## config.mk

```make
export PLATFORM = ihp-sg13g2
export DESIGN_NAME = fetch_unit
export DESIGN_NICKNAME = d
export VERILOG_FILES = /design/src/rtl/fetch_pkg.sv /design/src/rtl/fetch_hold_buf.sv /design/src/rtl/fetch_unit.sv
export SDC_FILE = /design/constraint.sdc
export NUM_CORES = 1
export LEC_CHECK = 0
export BUFFER_PORTS_ARGS = -buffer_cell sg13g2_buf_4
export CAP_MARGIN = 15
export CORE_MARGIN = 35
export CORE_UTILIZATION = 30
export CTS_BUF_LIST = sg13g2_buf_4
export DETAILED_ROUTE_END_ITERATION = 7
export HOLD_SLACK_MARGIN = 0.15
export SLEW_MARGIN = 20
export SYNTH_ARGS = -nofsm -noshare
export SYNTH_HDL_FRONTEND = slang
export SYNTH_SLANG_ARGS = --single-unit
```

## constraint.sdc

```tcl
create_clock -name clk -period 1.5 [get_ports clk]
set_clock_uncertainty 0.1 [all_clocks]
set_input_delay 0.075 -clock clk [delete_from_list [all_inputs] [get_ports clk]]
set_output_delay 0.075 -clock clk [all_outputs]
set_load 0.01 [all_outputs]
```

## src/rtl/fetch_pkg.sv

```systemverilog
// Shared types and constants for the instruction fetch unit.
package fetch_pkg;

  typedef enum logic [2:0] {
    StFetch,
    StWait,
    StHold,
    StDrain,
    StHalt
  } fetch_state_e;

  localparam logic [31:0] Nop            = 32'h0000_0013;
  localparam logic [31:0] ResetPcDefault = 32'h0000_0000;

endpackage

```

## src/rtl/fetch_hold_buf.sv

```systemverilog
// Single-entry buffer that parks a fetched word while the decode stage is stalled.
module fetch_hold_buf (
  input  logic        clk,
  input  logic        rst,
  input  logic        load,
  input  logic        clear,
  input  logic [31:0] din,
  output logic [31:0] dout,
  output logic        valid
);

  always_ff @(posedge clk) begin
    if (rst || clear) begin
      valid <= 1'b0;
    end else if (load) begin
      valid <= 1'b1;
    end
  end

  always_ff @(posedge clk) begin
    if (rst) begin
      dout <= 32'h0000_0000;
    end else if (load) begin
      dout <= din;
    end
  end

endmodule

```

## src/rtl/fetch_unit.sv

```systemverilog
// Instruction fetch unit: one outstanding imem request, stall hold buffer, redirect drain.
// Define FETCH_MISALIGN_TRAP_EN to trap misaligned redirect targets into a sticky HALT.
module fetch_unit
  import fetch_pkg::*;
#(
  parameter logic [31:0] RESET_PC = ResetPcDefault
) (
  input  logic        clk,
  input  logic        rst,
  input  logic        stall,
  input  logic        redirect_valid,
  input  logic [31:0] redirect_pc,
  output logic        imem_req,
  output logic [31:0] imem_addr,
  input  logic        imem_ready,
  input  logic        imem_rvalid,
  input  logic [31:0] imem_rdata,
  output logic        instr_valid,
  output logic [31:0] instr_out,
  output logic [31:0] pc_out,
  output logic        fetch_fault
);

  fetch_state_e state_q;
  logic [31:0]  pc_q;
  logic [31:0]  target;
  logic         misalign;
  logic         buf_load;
  logic         buf_clear;
  logic         buf_valid;
  logic [31:0]  buf_data;

`ifdef FETCH_MISALIGN_TRAP_EN
  assign target   = redirect_pc;
  assign misalign = |redirect_pc[1:0];
`else
  logic unused_lsb;
  assign unused_lsb = ^redirect_pc[1:0];
  assign target     = {redirect_pc[31:2], 2'b00};
  assign misalign   = 1'b0;
`endif

  assign imem_req  = (state_q == StFetch) && !rst;
  assign imem_addr = pc_q;

  assign buf_load  = !rst && (state_q == StWait) && !redirect_valid && imem_rvalid && stall;
  assign buf_clear = !rst && (state_q == StHold) && (redirect_valid || !stall);

  fetch_hold_buf u_hold_buf (
    .clk   (clk),
    .rst   (rst),
    .load  (buf_load),
    .clear (buf_clear),
    .din   (imem_rdata),
    .dout  (buf_data),
    .valid (buf_valid)
  );

  always_ff @(posedge clk) begin
    if (rst) begin
      // A request still in flight when reset hits must have its response swallowed.
      if (state_q == StWait || state_q == StDrain) begin
        if (imem_rvalid) begin
          state_q <= StFetch;
        end else begin
          state_q <= StDrain;
        end
      end else begin
        state_q <= StFetch;
      end
      pc_q        <= RESET_PC;
      instr_valid <= 1'b0;
      instr_out   <= Nop;
      pc_out      <= RESET_PC;
      fetch_fault <= 1'b0;
    end else if (state_q == StHalt) begin
      instr_valid <= 1'b0;
      instr_out   <= Nop;
    end else if (redirect_valid) begin
      instr_valid <= 1'b0;
      instr_out   <= Nop;
      if (misalign) begin
        fetch_fault <= 1'b1;
        state_q     <= StHalt;
      end else begin
        pc_q <= target;
        case (state_q)
          StFetch: state_q <= imem_ready ? StDrain : StFetch;
          StWait:  state_q <= imem_rvalid ? StFetch : StDrain;
          // A response landing with the redirect is the one being drained.
          StDrain: state_q <= imem_rvalid ? StFetch : StDrain;
          default: state_q <= StFetch;
        endcase
      end
    end else begin
      if (!stall) begin
        instr_valid <= 1'b0;
        instr_out   <= Nop;
      end
      case (state_q)
        StFetch: begin
          if (imem_ready) state_q <= StWait;
        end
        StWait: begin
          if (imem_rvalid) begin
            pc_q <= pc_q + 32'd4;
            if (!stall) begin
              instr_valid <= 1'b1;
              instr_out   <= imem_rdata;
              pc_out      <= pc_q;
              state_q     <= StFetch;
            end else begin
              state_q <= StHold;
            end
          end
        end
        StHold: begin
          if (!stall) begin
            if (buf_valid) begin
              instr_valid <= 1'b1;
              instr_out   <= buf_data;
              pc_out      <= pc_q - 32'd4;
            end
            state_q <= StFetch;
          end
        end
        StDrain: begin
          if (imem_rvalid) state_q <= StFetch;
        end
        default: state_q <= StFetch;
      endcase
    end
  end

endmodule
```

## ihp-sg13g2_excerpts/config.mk

```make
# Some lines of ihp-sg13g2/config.mk
# A value set with ?= is a default, which the design's own settings replace.
export DONT_USE_CELLS += \
sg13g2_lgcp_1 \
sg13g2_sighold \
sg13g2_slgcp_1 \
sg13g2_dfrbp_2
export CORE_MARGIN ?= 17.5
export PLACE_DENSITY ?= 0.65
export MIN_ROUTING_LAYER    ?= Metal2
export MAX_ROUTING_LAYER    ?= Metal5
```

## ihp-sg13g2_excerpts/tech.lef

```lef
# Some lines of ihp-sg13g2/lef/sg13g2_tech.lef
LAYER Metal2
  TYPE ROUTING ;
  DIRECTION VERTICAL ;
  PITCH 0.48 ;
  WIDTH 0.20 ;
END Metal2
LAYER Metal3
  TYPE ROUTING ;
  DIRECTION HORIZONTAL ;
  PITCH 0.42 ;
  WIDTH 0.20 ;
END Metal3
LAYER Metal4
  TYPE ROUTING ;
  DIRECTION VERTICAL ;
  PITCH 0.48 ;
  WIDTH 0.20 ;
END Metal4
LAYER Metal5
  TYPE ROUTING ;
  DIRECTION HORIZONTAL ;
  PITCH 0.42 ;
  WIDTH 0.20 ;
END Metal5
# Some lines of ihp-sg13g2/lef/sg13g2_stdcell.lef
SITE CoreSite
  CLASS CORE ;
  SIZE 0.48 BY 3.78 ;
END CoreSite
```

## ihp-sg13g2_excerpts/setRC.tcl

```tcl
# Some lines of ihp-sg13g2/setRC.tcl
# kohm/um and pF/um, for estimates until the routed wires are extracted.
set_layer_rc -layer Metal2 -resistance 2.53519E-03 -capacitance 1.69121E-04
set_layer_rc -layer Metal3 -resistance 1.54329E-03 -capacitance 1.82832E-04
set_layer_rc -layer Metal4 -resistance 6.31424E-04 -capacitance 1.66454E-04
set_layer_rc -layer Metal5 -resistance 6.84051E-04 -capacitance 8.57431E-05
set_wire_rc -signal -resistance 2.07259E-03 -capacitance 1.73072E-04
set_wire_rc -clock -resistance 2.48603E-03 -capacitance 1.44812E-04
```

## ihp-sg13g2_excerpts/cells.lib

```liberty
/* Excerpt of the cell library that the flow read, with its values unchanged. Cells: for some kinds
   of gate, the type with the most instances after synthesis of the first run. It also covers part
   of the worst setup path after synthesis of the first run. Some of that path's arcs have their
   delay table, in full. Of an arc's conditions, only those that set its delay on the path are kept.
   Other cells, attributes and tables are omitted. */
/* ihp-sg13g2/lib/sg13g2_stdcell_typ_1p20V_25C.lib */
library (sg13g2_stdcell_typ_1p20V_25C) {
  delay_model : table_lookup;
  capacitive_load_unit (1,pf);
  leakage_power_unit : "1pW";
  time_unit : "1ns";
  voltage_unit : "1V";
  nom_temperature : 25;
  nom_voltage : 1.2;
  operating_conditions (sg13g2_stdcell_typ_1p20V_25C) {
    process : 1;
    temperature : 25;
    voltage : 1.2;
  }
  lu_table_template (TIMING_DELAY_7x7ds1) {
    variable_1 : input_net_transition;
    variable_2 : total_output_net_capacitance;
  }
  cell (sg13g2_a21oi_1) {
    area : 9.072;
    cell_leakage_power : 114.477;
    pin (Y) {
      direction : "output";
      function : "!((A1*A2)+B1)";
    }
    pin (A1) {
      direction : "input";
      capacitance : 0.00301392;
    }
    pin (A2) {
      direction : "input";
      capacitance : 0.00304949;
    }
    pin (B1) {
      direction : "input";
      capacitance : 0.00287829;
    }
  }
  cell (sg13g2_buf_1) {
    area : 7.2576;
    cell_leakage_power : 110.317;
    pin (X) {
      direction : "output";
      function : "A";
    }
    pin (A) {
      direction : "input";
      capacitance : 0.00226339;
    }
  }
  cell (sg13g2_buf_16) {
    area : 45.36;
    pin (X) {
      direction : "output";
      function : "A";
      timing () {
        related_pin : "A";
        timing_sense : positive_unate;
        timing_type : combinational;
        cell_fall (TIMING_DELAY_7x7ds1) {
          index_1 ("0.0186, 0.0966, 0.174, 0.3294, 0.6408, 1.263, 2.5074");
          index_2 ("0.001, 0.3744, 0.624, 1.0368, 1.728, 2.88, 4.8");
          values ( \
            "0.0631229, 0.12956, 0.165312, 0.223308, 0.320019, 0.480939, 0.749005", \
            "0.100157, 0.167888, 0.203552, 0.261638, 0.358405, 0.519348, 0.78702", \
            "0.124746, 0.194519, 0.230303, 0.288416, 0.385101, 0.546034, 0.813954", \
            "0.160312, 0.234926, 0.270804, 0.328902, 0.425571, 0.586231, 0.854067", \
            "0.208986, 0.292811, 0.329244, 0.386726, 0.482565, 0.643289, 0.910704", \
            "0.26891, 0.367907, 0.406347, 0.464199, 0.560185, 0.719694, 0.985989", \
            "0.346639, 0.465055, 0.50836, 0.569306, 0.66554, 0.826143, 1.0922" \
          );
        }
      }
    }
    pin (A) {
      direction : "input";
      capacitance : 0.0170499;
    }
  }
  cell (sg13g2_dfrbpq_1) {
    area : 48.9888;
    cell_leakage_power : 510.516;
    pin (Q) {
      direction : "output";
      function : "IQ";
    }
    pin (CLK) {
      direction : "input";
      capacitance : 0.00276968;
    }
    pin (D) {
      direction : "input";
      capacitance : 0.00141962;
    }
    pin (RESET_B) {
      direction : "input";
      capacitance : 0.00508666;
    }
    ff (IQ,IQN) {
      clear : "RESET_B'";
      clocked_on : "CLK";
      next_state : "D";
    }
  }
  cell (sg13g2_nand2_1) {
    area : 7.2576;
    cell_leakage_power : 81.2456;
    pin (Y) {
      direction : "output";
      function : "!(A*B)";
    }
    pin (A) {
      direction : "input";
      capacitance : 0.00288593;
    }
    pin (B) {
      direction : "input";
      capacitance : 0.00297812;
    }
  }
  cell (sg13g2_or4_1) {
    area : 14.5152;
    pin (X) {
      direction : "output";
      function : "(A+B+C+D)";
      timing () {
        related_pin : "A";
        timing_sense : positive_unate;
        timing_type : combinational;
        cell_fall (TIMING_DELAY_7x7ds1) {
          index_1 ("0.0186, 0.0966, 0.174, 0.3294, 0.6408, 1.263, 2.5074");
          index_2 ("0.001, 0.0234, 0.039, 0.0648, 0.108, 0.18, 0.3");
          values ( \
            "0.186325, 0.273292, 0.314355, 0.376627, 0.47518, 0.635858, 0.90263", \
            "0.21251, 0.299456, 0.341238, 0.403, 0.501472, 0.662333, 0.928837", \
            "0.231399, 0.318971, 0.360401, 0.422785, 0.520952, 0.681753, 0.948369", \
            "0.259576, 0.349301, 0.391453, 0.454151, 0.552887, 0.713769, 0.980452", \
            "0.297874, 0.392412, 0.436033, 0.500334, 0.599201, 0.760749, 1.0277", \
            "0.342544, 0.448359, 0.494647, 0.560988, 0.661532, 0.823234, 1.09098", \
            "0.390952, 0.517973, 0.570618, 0.642783, 0.748923, 0.912335, 1.18113" \
          );
        }
      }
    }
    pin (A) {
      direction : "input";
      capacitance : 0.00258785;
    }
    pin (B) {
      direction : "input";
      capacitance : 0.00249715;
    }
    pin (C) {
      direction : "input";
      capacitance : 0.00246439;
    }
    pin (D) {
      direction : "input";
      capacitance : 0.00238229;
    }
  }
  cell (sg13g2_xor2_1) {
    area : 14.5152;
    pin (X) {
      direction : "output";
      function : "(A^B)";
      timing () {
        related_pin : "B";
        timing_sense : positive_unate;
        timing_type : combinational;
        when : "!A";
        cell_fall (TIMING_DELAY_7x7ds1) {
          index_1 ("0.0186, 0.0966, 0.174, 0.3294, 0.6408, 1.263, 2.5074");
          index_2 ("0.001, 0.0234, 0.039, 0.0648, 0.108, 0.18, 0.3");
          values ( \
            "0.0809645, 0.141876, 0.177067, 0.234528, 0.330408, 0.490294, 0.756544", \
            "0.112178, 0.174534, 0.210026, 0.267472, 0.363279, 0.522967, 0.78912", \
            "0.133433, 0.197358, 0.233275, 0.290774, 0.386687, 0.546587, 0.812502", \
            "0.163567, 0.230612, 0.266597, 0.324382, 0.420676, 0.5805, 0.846538", \
            "0.203263, 0.277128, 0.313833, 0.37142, 0.467291, 0.6271, 0.893498", \
            "0.253888, 0.337879, 0.376417, 0.43392, 0.530161, 0.689753, 0.955462", \
            "0.313236, 0.417072, 0.460775, 0.52154, 0.618794, 0.779204, 1.04564" \
          );
        }
      }
    }
    pin (A) {
      direction : "input";
      capacitance : 0.00574527;
    }
    pin (B) {
      direction : "input";
      capacitance : 0.00513561;
    }
  }
}
```

* Use of the excerpt's cells after synthesis of the first run
Cells by type:
- dfrbpq_1 | count 128, area of all instances 6270.6 µm²
- nand2_1 | count 123, area of all instances 892.7 µm²
- a21oi_1 | count 103, area of all instances 934.4 µm²
- buf_1 | count 61, area of all instances 442.7 µm²
- xor2_1 | count 20, area of all instances 290.3 µm²
- or4_1 | count 5, area of all instances 72.6 µm²
- buf_16 | count 1, area of all instances 45.4 µm²
- other types (31) | count 335, area of all instances 3543.9 µm²
- total | count 776, area of all instances 12492.6 µm²

* Cell delays on the worst setup path before layout of the first run
Ideal clock, no wire load.
Start of the path: kind register -> register, clock arrival at the launching flip-flop 0.0000 ns
Arc by arc:
- dfrbpq_1 | timing arc CLK->Q, transitions rise->fall, slew at the input 0.0000 ns, fanout 2, load capacitance 0.0268 pF, cell delay 0.2076 ns
- buf_16 | timing arc A->X, transitions fall->fall, slew at the input 0.0887 ns, fanout 8, load capacitance 0.0284 pF, cell delay 0.1014 ns
- or4_1 | timing arc A->X, transitions fall->fall, slew at the input 0.0237 ns, fanout 1, load capacitance 0.0036 pF, cell delay 0.1979 ns
- buf_4 | timing arc A->X, transitions fall->fall, slew at the input 0.0439 ns, fanout 5, load capacitance 0.0164 pF, cell delay 0.0853 ns
- nor4_2 | timing arc D->Y, transitions fall->rise, slew at the input 0.0284 ns, fanout 8, load capacitance 0.0305 pF, cell delay 0.2444 ns
- buf_8 | timing arc A->X, transitions rise->rise, slew at the input 0.3115 ns, fanout 10, load capacitance 0.0329 pF, cell delay 0.1634 ns
- nand4_1 | timing arc C->Y, transitions rise->fall, slew at the input 0.0428 ns, fanout 1, load capacitance 0.0050 pF, cell delay 0.1196 ns
- xor2_1 | timing arc B->X, transitions fall->fall, slew at the input 0.1249 ns, fanout 1, load capacitance 0.0060 pF, cell delay 0.1340 ns
- a21oi_2 | timing arc A2->Y, transitions fall->rise, slew at the input 0.0726 ns, fanout 1, load capacitance 0.0014 pF, cell delay 0.0713 ns
At the end point: arrival 1.3248 ns, required time 1.2779 ns, setup slack -0.0470 ns

==> results of run 1 <==
## final cells by class
cell class                 instances  area, um2
clock inverter                     1      5.443
fill                            2468      22200
tie                              133      965.3
sequential                       128       6276
timing repair buffer             412       5300
inverter                          23      125.2
multi-input combinational        533       5289
clock buffer                      49      711.2
## worst register-to-register path, stage delays in order (launching register included)
cell and delay [ns]:
dfrbpq_1 0.23, nand3_1 0.18, or4_1 0.33, nor4_2 0.18
mux2_1 0.20, nor3_1 0.09
## sequential cells by signal, indices dropped and copies added (netlist names)
signal	cells
u_hold_buf.valid	1
u_hold_buf.dout	32
instr_valid	1
imem_addr	30
instr_out	32
pc_out	30
state_q	2
## per-layer routing
layer,part of all wire,track usage,vias to the layer above
Metal1,-,-,3656
Metal2,0.54,0.1549,3150
Metal3,0.44,0.1039,73
Metal4,0.011,0.0008404,0
Metal5,0,0,-
## logic make-up (layout without fill, tap and decap cells)
logic type / after synthesis / after routing / share of synthesized area
buf+inv: 113 / 485 / 0.08642
other cells: 2 / 133 / 0.001162
flops: 128 / 128 / 0.5019
xor+xnor: 42 / 42 / 0.04880
mux: 4 / 4 / 0.005810
compound gates: 187 / 187 / 0.1448
simple gates: 300 / 300 / 0.2110
## power by group through the flow
stage,combinational [mW],sequential [mW],clock [mW]
2_1_floorplan,0.417,4.81,0
3_3_place_gp,0.726,4.81,0
3_5_place_dp,0.731,4.81,0
4_1_cts,0.916,4.76,2.17
5_1_grt,1.02,4.77,2.33
6_report,0.943,4.76,2.13
## placed cells by master, fill, tap and decap left out, types with 27 or more instances in the layout
cell type      count
dlygate4sd3_1    112
o21ai_1           38
nor2_1            36
buf_1            111
a22oi_1           37
dfrbpq_1         125
a21oi_1          103
tiehi            128
nor3_1            27
buf_4            213
nand2_1          123
## through the flow
step / hold slack [ns] / TNS [ns] / power [mW] / util / std cells
after global placement: 0.1501 / 0 / 5.536 / 0.3873 / 1103
after floorplan: 0.08076 / -0.1136 / 5.225 / - / 907
after detailed placement: 0.1508 / -0.02159 / 5.544 / 0.3873 / 1103
after CTS: 0.1515 / 0 / 7.844 / 0.4491 / 1264
final: 0.1655 / 0 / 7.841 / 0.4569 / 1279
after global routing: 0.1509 / -0.08732 / 8.124 / 0.4569 / 1279
## worst paths after layout
kind,endpoint
worst max-delay path,imem_addr[31]
worst max register to register,imem_addr[31]
worst min register to register,instr_out[0]
worst min-delay path,instr_out[30]
## what timing repair did
action	CTS	global route
pin swaps	2	13
hold buffers	108	5
endpoints found under the hold margin	127	5
gates resized for setup	3	29
setup buffers	3	11
cloned	0	0
endpoints found under the setup margin	5	58
==> flow_summary.yaml, run 1 <==
floorplanning:
  start_util: 0.3057
  core_um2: 40870
  fp.dieArea_um2: 75120
  ios: 169
  die_h_um: 274.1
  die_w_um: 274.1
  n_tap_cell: 0
  rows: 53
worst_setup_path:
  cp_cell_sequence: "nand3_1 > or4_1 > nor4_2 > mux2_1 > nor3_1"
  worst-path-stages: 5
  cp_slowest_cell: "or4_1"
  arrival_ns: 1.59
  cp.required_ns: 1.66
  cp_num_buf_inv: 0
  crit_family: "simple AND/OR/NAND/NOR gates"
  cp-end-kind: "flop"
  crit_type: "reg2reg"
  startpoint: "imem_addr[17]"
  crit_fanout: 5
  r2r_cells: 5
  reg2reg_from: "imem_addr[17]"
  start_kind: "flop"
  max_stage_delay_ns: 0.33
  r2r_slack_ns: 0.07
clock_network:
  htreeDepth: 5
  root_buffer: "buf_4"
  clock_path_buffers: 3
  path_clk_slew_ns: 0.04
  cts_tree: "built"
  clock-sinks: 128
  cts-buffers-inserted: 49
  insertion_delay_ns: 0.39
power_and_ir_drop:
  clkPwrFrac: 0.272
  p_sw_frac: 0.1847
  p_leak_nw: 1505
  pwr-share-comb: 0.120
  p_sw_mw: 1.448
  p_int_mw: 6.391
  power.density_nw_per_um2: 419.9
  ir_worst_vdd_v: 0.006002
  pwr-share-seq: 0.608
place:
  pre_cts_ws_ns: -0.01191
  gp_congestion: 0.5549
  postPlaceCellArea_um2: 15830
  io_buffers: 161
  hpwlAfterDp_um: 28350
detailed_routing:
  route.metal4.wl_um: 425
  drt_iter0_drc: 337
  wl_per_cell_um: 29.20
  dr_wl_metal3_um: 16620
  detail-route-antenna-nets: 0
  metal2_length_um: 20310
  via_count: 6879
  remaining_drc_errors: 0
  drt_wl_total_um: 37350
  vias_per_cell: 5.378
  first_pass_iters: 4
timing:
  fanout_violations: 1
  slew_headroom: 0.8601
  worstMarginPinSlew_ns: 0.3509
  hold_violations: 0
  final-setup-viol-count: 0
  rsz0062_at_grt: "yes"
  clock.fmax_mhz: 696.9
  layout_setup_ws_ns: 0.06516
  period_share: 0.9566
  min_period_ns: 1.435
  slew_violations: 0
global_route:
  grt.total_usage: 0.06363
  antenna_found_initial: 0
  first_global_vias: 7141
  grt_start_max_net_pins: 17
  overflow: 0
  grt_pass1_wl_um: 54170
synthesis:
  synth_top_area_share: 0.5019
  ys.flop_type: "dfrbpq_1"
  synth.distinct_cells: 38
  synth_area_leaders: "dfrbpq_1 (50%), a21oi_1 (7.5%), nand2_1 (7.1%)"
  avgSynthCellArea_um2: 16.10
  ys_top_cells_by_count: "dfrbpq_1 (128), nand2_1 (123), a21oi_1 (103), buf_1 (61), o21ai_1 (38)"
  ys_ff_latch: 128
  syn_area_um2: 12490
  synthCells: 776
  synth_most_common_cell: "dfrbpq_1"
  ys_warn_count: 1
  ys_seq_area_frac: 0.5019
  synth_area_leader_cell: "dfrbpq_1"
min_path:
  hold_depth: 4
  worstHoldPathType: "in2reg"
  hp-start: "imem_rdata[30]"
final_layout:
  fin_area_um2: 18670
  diodes: 0
  final_nets: 1350
  drive_gt1_frac: 0.2080
  synthToLayoutAreaGrowth_pct: 49.45
outcome:
  status: "finished, violations left"
  violations: "max-fanout violations"
flow_run:
  cap_violations: 0
Note: power is estimated with default switching activity, not from simulation.
==> inputs of run 2 (changes only) <==
--- a/config.mk
+++ b/config.mk
@@ -8,10 +8,12 @@
 export BUFFER_PORTS_ARGS = -buffer_cell sg13g2_buf_4
 export CAP_MARGIN = 15
 export CORE_MARGIN = 35
-export CORE_UTILIZATION = 30
+export CORE_UTILIZATION = 61
 export CTS_BUF_LIST = sg13g2_buf_4
 export DETAILED_ROUTE_END_ITERATION = 7
 export HOLD_SLACK_MARGIN = 0.15
+export PLACE_DENSITY = 0.9
+export RECOVER_POWER = 100
 export SLEW_MARGIN = 20
 export SYNTH_ARGS = -nofsm -noshare
 export SYNTH_HDL_FRONTEND = slang
==> constraint.sdc (replaced) <==
create_clock -name clk -period 1.7 [get_ports clk]
set_clock_uncertainty 0.1 [all_clocks]
set_input_delay 0.085 -clock clk [delete_from_list [all_inputs] [get_ports clk]]
set_output_delay 0.085 -clock clk [all_outputs]
set_load 0.01 [all_outputs]
==> flow_summary.yaml, run 2 (synthesis results as in run 1) <==
detailed_routing:
  remaining_drc_errors: 0
  wl_per_cell_um: 33.34
  vias_per_cell: 6.481
  drt_wl_total_um: 40780
  via_count: 7926
  first_pass_iters: 5
  detail-route-antenna-nets: 0
  drt_iter0_drc: 708
worst_setup_path:
  cp.required_ns: 1.83
  start_kind: "flop"
  cp-end-kind: "flop"
  cp_slowest_cell: "o21ai_1"
  crit_fanout: 8
  crit_family: "compound AO/OA/AOI/OAI gates"
  cp_cell_sequence: "nand3b_1 > buf_1 > nor2_2 > o21ai_1 > a221oi_1 > a21oi_1"
  arrival_ns: 1.82
  crit_type: "reg2reg"
  max_stage_delay_ns: 0.44
  cp_num_buf_inv: 1
timing:
  clock.fmax_mhz: 593.1
  slew_violations: 0
  hold_violations: 0
  fanout_violations: 1
  min_period_ns: 1.686
  hold_slack_ns: 0.1701
  period_share: 0.9917
  final-setup-viol-count: 0
  worstMarginPinSlew_ns: 0.5274
  slew_headroom: 0.7897
outcome:
  status: "finished, violations left"
  violations: "max-fanout violations"
place:
  dp_cells: 1078
  io_buffers: 161
  hpwlAfterDp_um: 25020
  gp_congestion: 0.5371
final_layout:
  layout_common_cells: "buf_1 (181), dfrbpq_1 (128), tiehi (128)"
  multi_input_area_um2: 5147
  final-seq-area_um2: 6271
  final_common_cell: "buf_1"
  diodes: 0
  fin_cells: 1223
  drive_gt1_frac: 0.1137
  synthToLayoutAreaGrowth_pct: 38.11
  top_regs: "instr_out: 32 flops, u_hold_buf.dout: 32 flops"
  final_nets: 1295
  fillerInstances: 666
flow_run:
  cap_violations: 0
global_route:
  antenna_found_initial: 0
  overflow: 0
  grt_pass1_wl_um: 56040
  metal2_usage: 0.3050
  globalRoute.busiestLayer: "Metal2"
  first_global_vias: 7295
  grtUsagemetal4: 0.009497
  grt.total_usage: 0.1093
  grt_start_max_net_pins: 17
  grt_use_metal3: 0.1417
floorplanning:
  ios: 169
  die_w_um: 213.1
  start_util: 0.6245
  fp.dieArea_um2: 45420
  rows: 37
  die_h_um: 213.1
  n_tap_cell: 0
  core_um2: 20010
clock_network:
  htreeDepth: 5
  cts_tree: "built"
  path_clk_slew_ns: 0.04
  clock_path_buffers: 3
  clock-sinks: 128
  cts-buffers-inserted: 49
  insertion_delay_ns: 0.39
  root_buffer: "buf_4"
power_and_ir_drop:
  ir_worst_vdd_v: 0.005535
  p_leak_nw: 311.1
  power.density_nw_per_um2: 401.1
min_path:
  worstHoldPathType: "in2reg"
## run 2: path summary, 6_finish.rpt
check                           cells after the start          start  slack [ns]                 end
worst max-delay path                                6     state_q[1]        0.01        instr_out[0]
worst min-delay path                                4  imem_rdata[8]        0.17  u_hold_buf.dout[8]
worst max register to register                      6     state_q[1]        0.01        instr_out[0]
worst min register to register                      2     pc_out[30]        0.20          pc_out[30]
## run 2: layout make-up
type / instances / share of cell area
timing repair buffer: 357 / 0.2339
inverter: 23 / 0.007256
clock buffer: 49 / 0.04122
multi-input combinational: 533 / 0.2983
sequential: 128 / 0.3634
tie: 133 / 0.05594
## run 2: stage by stage
step | util | TNS, ns | total power [mW] | cell area [um2] | setup slack [ns]
after floorplan | - | 0 | 4.610 | 13440 | 0.1530
final | 0.8625 | 0 | 6.920 | 17250 | 0.01405
after global routing | 0.8625 | -0.4125 | 7.096 | 17250 | -0.08538
after CTS | 0.8871 | 0 | 6.815 | 17750 | 0.03358
after global placement | 0.7813 | 0 | 4.835 | 15630 | 0.1665
after detailed placement | 0.7813 | 0 | 4.852 | 15630 | 0.06435
## run 2: where the power goes
part,switching (mW),total [mW],internal (mW)
registers,0.0647,4.22,4.15
clock network,0.899,1.95,1.05
logic,0.397,0.752,0.355
total,1.36,6.92,5.56
## run 2: what timing repair did
item	CTS	global route
hold buffers	86	9
setup endpoints to repair	0	16
endpoints found under the hold margin	117	11
setup buffers	0	1
gates resized for setup	0	5
## run 2: tightest hold or removal path, cell delays in order
cell	delay, ns
dlygate4sd3_1	0.37
buf_4	0.08
nand2_1	0.04
a21oi_1	0.05
## run 2: metal layers
metal	vias up	part of all wire	wire length [um]
Metal1	3547	-	-
Metal2	3690	0.50	20450
Metal3	673	0.37	15110
Metal4	16	0.13	5181
Metal5	-	0.00093	38
==> inputs of run 3 (changes only) <==
--- a/config.mk
+++ b/config.mk
@@ -5,6 +5,7 @@
 export SDC_FILE = /design/constraint.sdc
 export NUM_CORES = 1
 export LEC_CHECK = 0
+export ABC_CLOCK_PERIOD_IN_PS = 1700
 export BUFFER_PORTS_ARGS = -buffer_cell sg13g2_buf_4
 export CAP_MARGIN = 15
 export CORE_MARGIN = 35
==> constraint.sdc (replaced) <==
create_clock -name clk -period 1.7 [get_ports clk]
set_clock_uncertainty 0.1 [all_clocks]
set_input_delay 0.17 -clock clk [delete_from_list [all_inputs] [get_ports clk]]
set_output_delay 0.17 -clock clk [all_outputs]
set_load 0.01 [all_outputs]
==> flow_summary.yaml, run 3 (synthesis results as in run 1) <==
clock_network:
  htreeDepth: 5
  insertion_delay_ns: 0.38
  clock-sinks: 128
  cts_tree: "built"
  root_buffer: "buf_4"
  path_clk_slew_ns: 0.04
  cts-buffers-inserted: 49
  clock_path_buffers: 3
detailed_routing:
  drt_iter0_drc: 641
  wl_per_cell_um: 31.71
  vias_per_cell: 6.238
  drt_wl_total_um: 38080
  detail-route-antenna-nets: 0
  remaining_drc_errors: 0
  first_pass_iters: 4
  via_count: 7492
floorplanning:
  die_w_um: 213.1
  core_um2: 20010
  n_tap_cell: 0
  ios: 169
  fp.dieArea_um2: 45420
  rows: 37
  die_h_um: 213.1
  start_util: 0.6245
worst_setup_path:
  cp_num_buf_inv: 4
  cp_slowest_cell: "dlygate4sd3_1"
  max_stage_delay_ns: 0.38
  cp-end-kind: "flop"
  arrival_ns: 1.81
  cp_cell_sequence: "dlygate4sd3_1 > buf_4 > nand3b_1 > buf_4 > nor4_1 > nand2_1 > xor2_1 > a21oi_1 > dlygate4sd3_1"
  crit_fanout: 6
  cp.required_ns: 1.86
  crit_family: "buffers and inverters"
  start_kind: "input pin"
  crit_type: "in2reg"
power_and_ir_drop:
  p_leak_nw: 317.6
  clkPwrFrac: 0.281
  p_int_mw: 5.554
  power.density_nw_per_um2: 403.9
  pwr-share-comb: 0.107
  p_sw_mw: 1.324
  power.total_mw: 6.878
  pwr-share-seq: 0.612
  ir_worst_vdd_v: 0.009884
  p_sw_frac: 0.1924
place:
  io_buffers: 161
  hpwlAfterDp_um: 25250
  gp_congestion: 0.5416
  pre_cts_ws_ns: 0.08025
timing:
  layout_setup_ws_ns: 0.05000
  period_share: 0.9706
  hold_violations: 0
  hold_slack_ns: 0.1965
  slew_headroom: 0.8207
  min_period_ns: 1.650
  slew_violations: 0
  final-setup-viol-count: 0
  worstMarginPinSlew_ns: 0.4496
  fanout_violations: 1
  clock.fmax_mhz: 606.1
final_layout:
  final_nets: 1273
  drive_gt1_frac: 0.1332
  final_common_cell: "buf_1"
  top_regs: "instr_out: 32 flops, u_hold_buf.dout: 32 flops"
  layout_common_cells: "buf_1 (159), buf_4 (138), dfrbpq_1 (128), tiehi (128), nand2_1 (123)"
  diodes: 0
  synthToLayoutAreaGrowth_pct: 36.31
flow_run:
  cap_violations: 0
global_route:
  grt_start_max_net_pins: 17
  grt_pass1_wl_um: 55090
  grt.total_usage: 0.1075
  first_global_vias: 7176
  overflow: 0
  antenna_found_initial: 0
min_path:
  worstHoldPathType: "reg2reg"
outcome:
  status: "finished, violations left"
  violations: "max-fanout violations"
[run 3: power by group through the flow]
| stage | clock (mW) | sequential (mW) | combinational (mW) |
|---|---|---|---|
| floorplan | 0 | 4.24 | 0.368 |
| global placement | 0 | 4.25 | 0.582 |
| detailed placement | 0 | 4.25 | 0.597 |
| CTS | 1.87 | 4.21 | 0.716 |
| global route | 2.06 | 4.21 | 0.788 |
| finish | 1.93 | 4.21 | 0.734 |
[run 3: layout make-up]
type | instances | area, um2
clock buffer | 49 | 711.2
inverter | 23 | 125.2
multi-input combinational | 533 | 5149
timing repair buffer | 335 | 3808
fill | 699 | 2976
sequential | 128 | 6271
tie | 133 | 965.3
[run 3: final timing paths]
| path | cells past startpoint | startpoint | endpoint | slack (ns) |
|---|---|---|---|---|
| setup / recovery | 9 | imem_rvalid | imem_addr[7] | 0.05 |
| hold reg to reg | 2 | pc_out[29] | pc_out[29] | 0.20 |
| hold / removal | 2 | pc_out[29] | pc_out[29] | 0.20 |
| setup reg to reg | 7 | state_q[1] | imem_addr[7] | 0.06 |
[run 3: worst reg2reg max path: cells and delay by family, from the launching register on]
kind / cells / stage delay (ns)
AND/OR/NAND/NOR: 3 / 0.51
buffers and inverters: 2 / 0.49
flip-flops: 1 / 0.23
AO/OA/AOI/OAI: 1 / 0.08
XOR/XNOR: 1 / 0.11
[run 3: routing by layer]
layer / global-route usage / routed length [um] / vias to the layer above / share of wire
Metal5: 0 / 16 / - / 0.00042
Metal4: 0.01113 / 3505 / 8 / 0.092
Metal3: 0.1396 / 14100 / 455 / 0.37
Metal2: 0.2980 / 20470 / 3525 / 0.54
Metal1: - / - / 3504 / -
[run 3: stage by stage]
stage                 util  setup TNS [ns]  cells  instance area [um2]
finish              0.8513               0   1201                17030
global route        0.8513        -0.05286   1201                17030
CTS                 0.8757               0   1200                17520
detailed placement  0.7789               0   1076                15580
global placement    0.7789               0   1076                15580
floorplan                -               0    907                13440
[run 3: repair_timing]
| item | in CTS | in global routing |
|---|---|---|
| setup buffers | 0 | 1 |
| setup endpoints to repair | 0 | 38 |
| hold endpoints to repair | 105 | 0 |
| hold buffers | 75 | 0 |
| gates resized for setup | 0 | 8 |
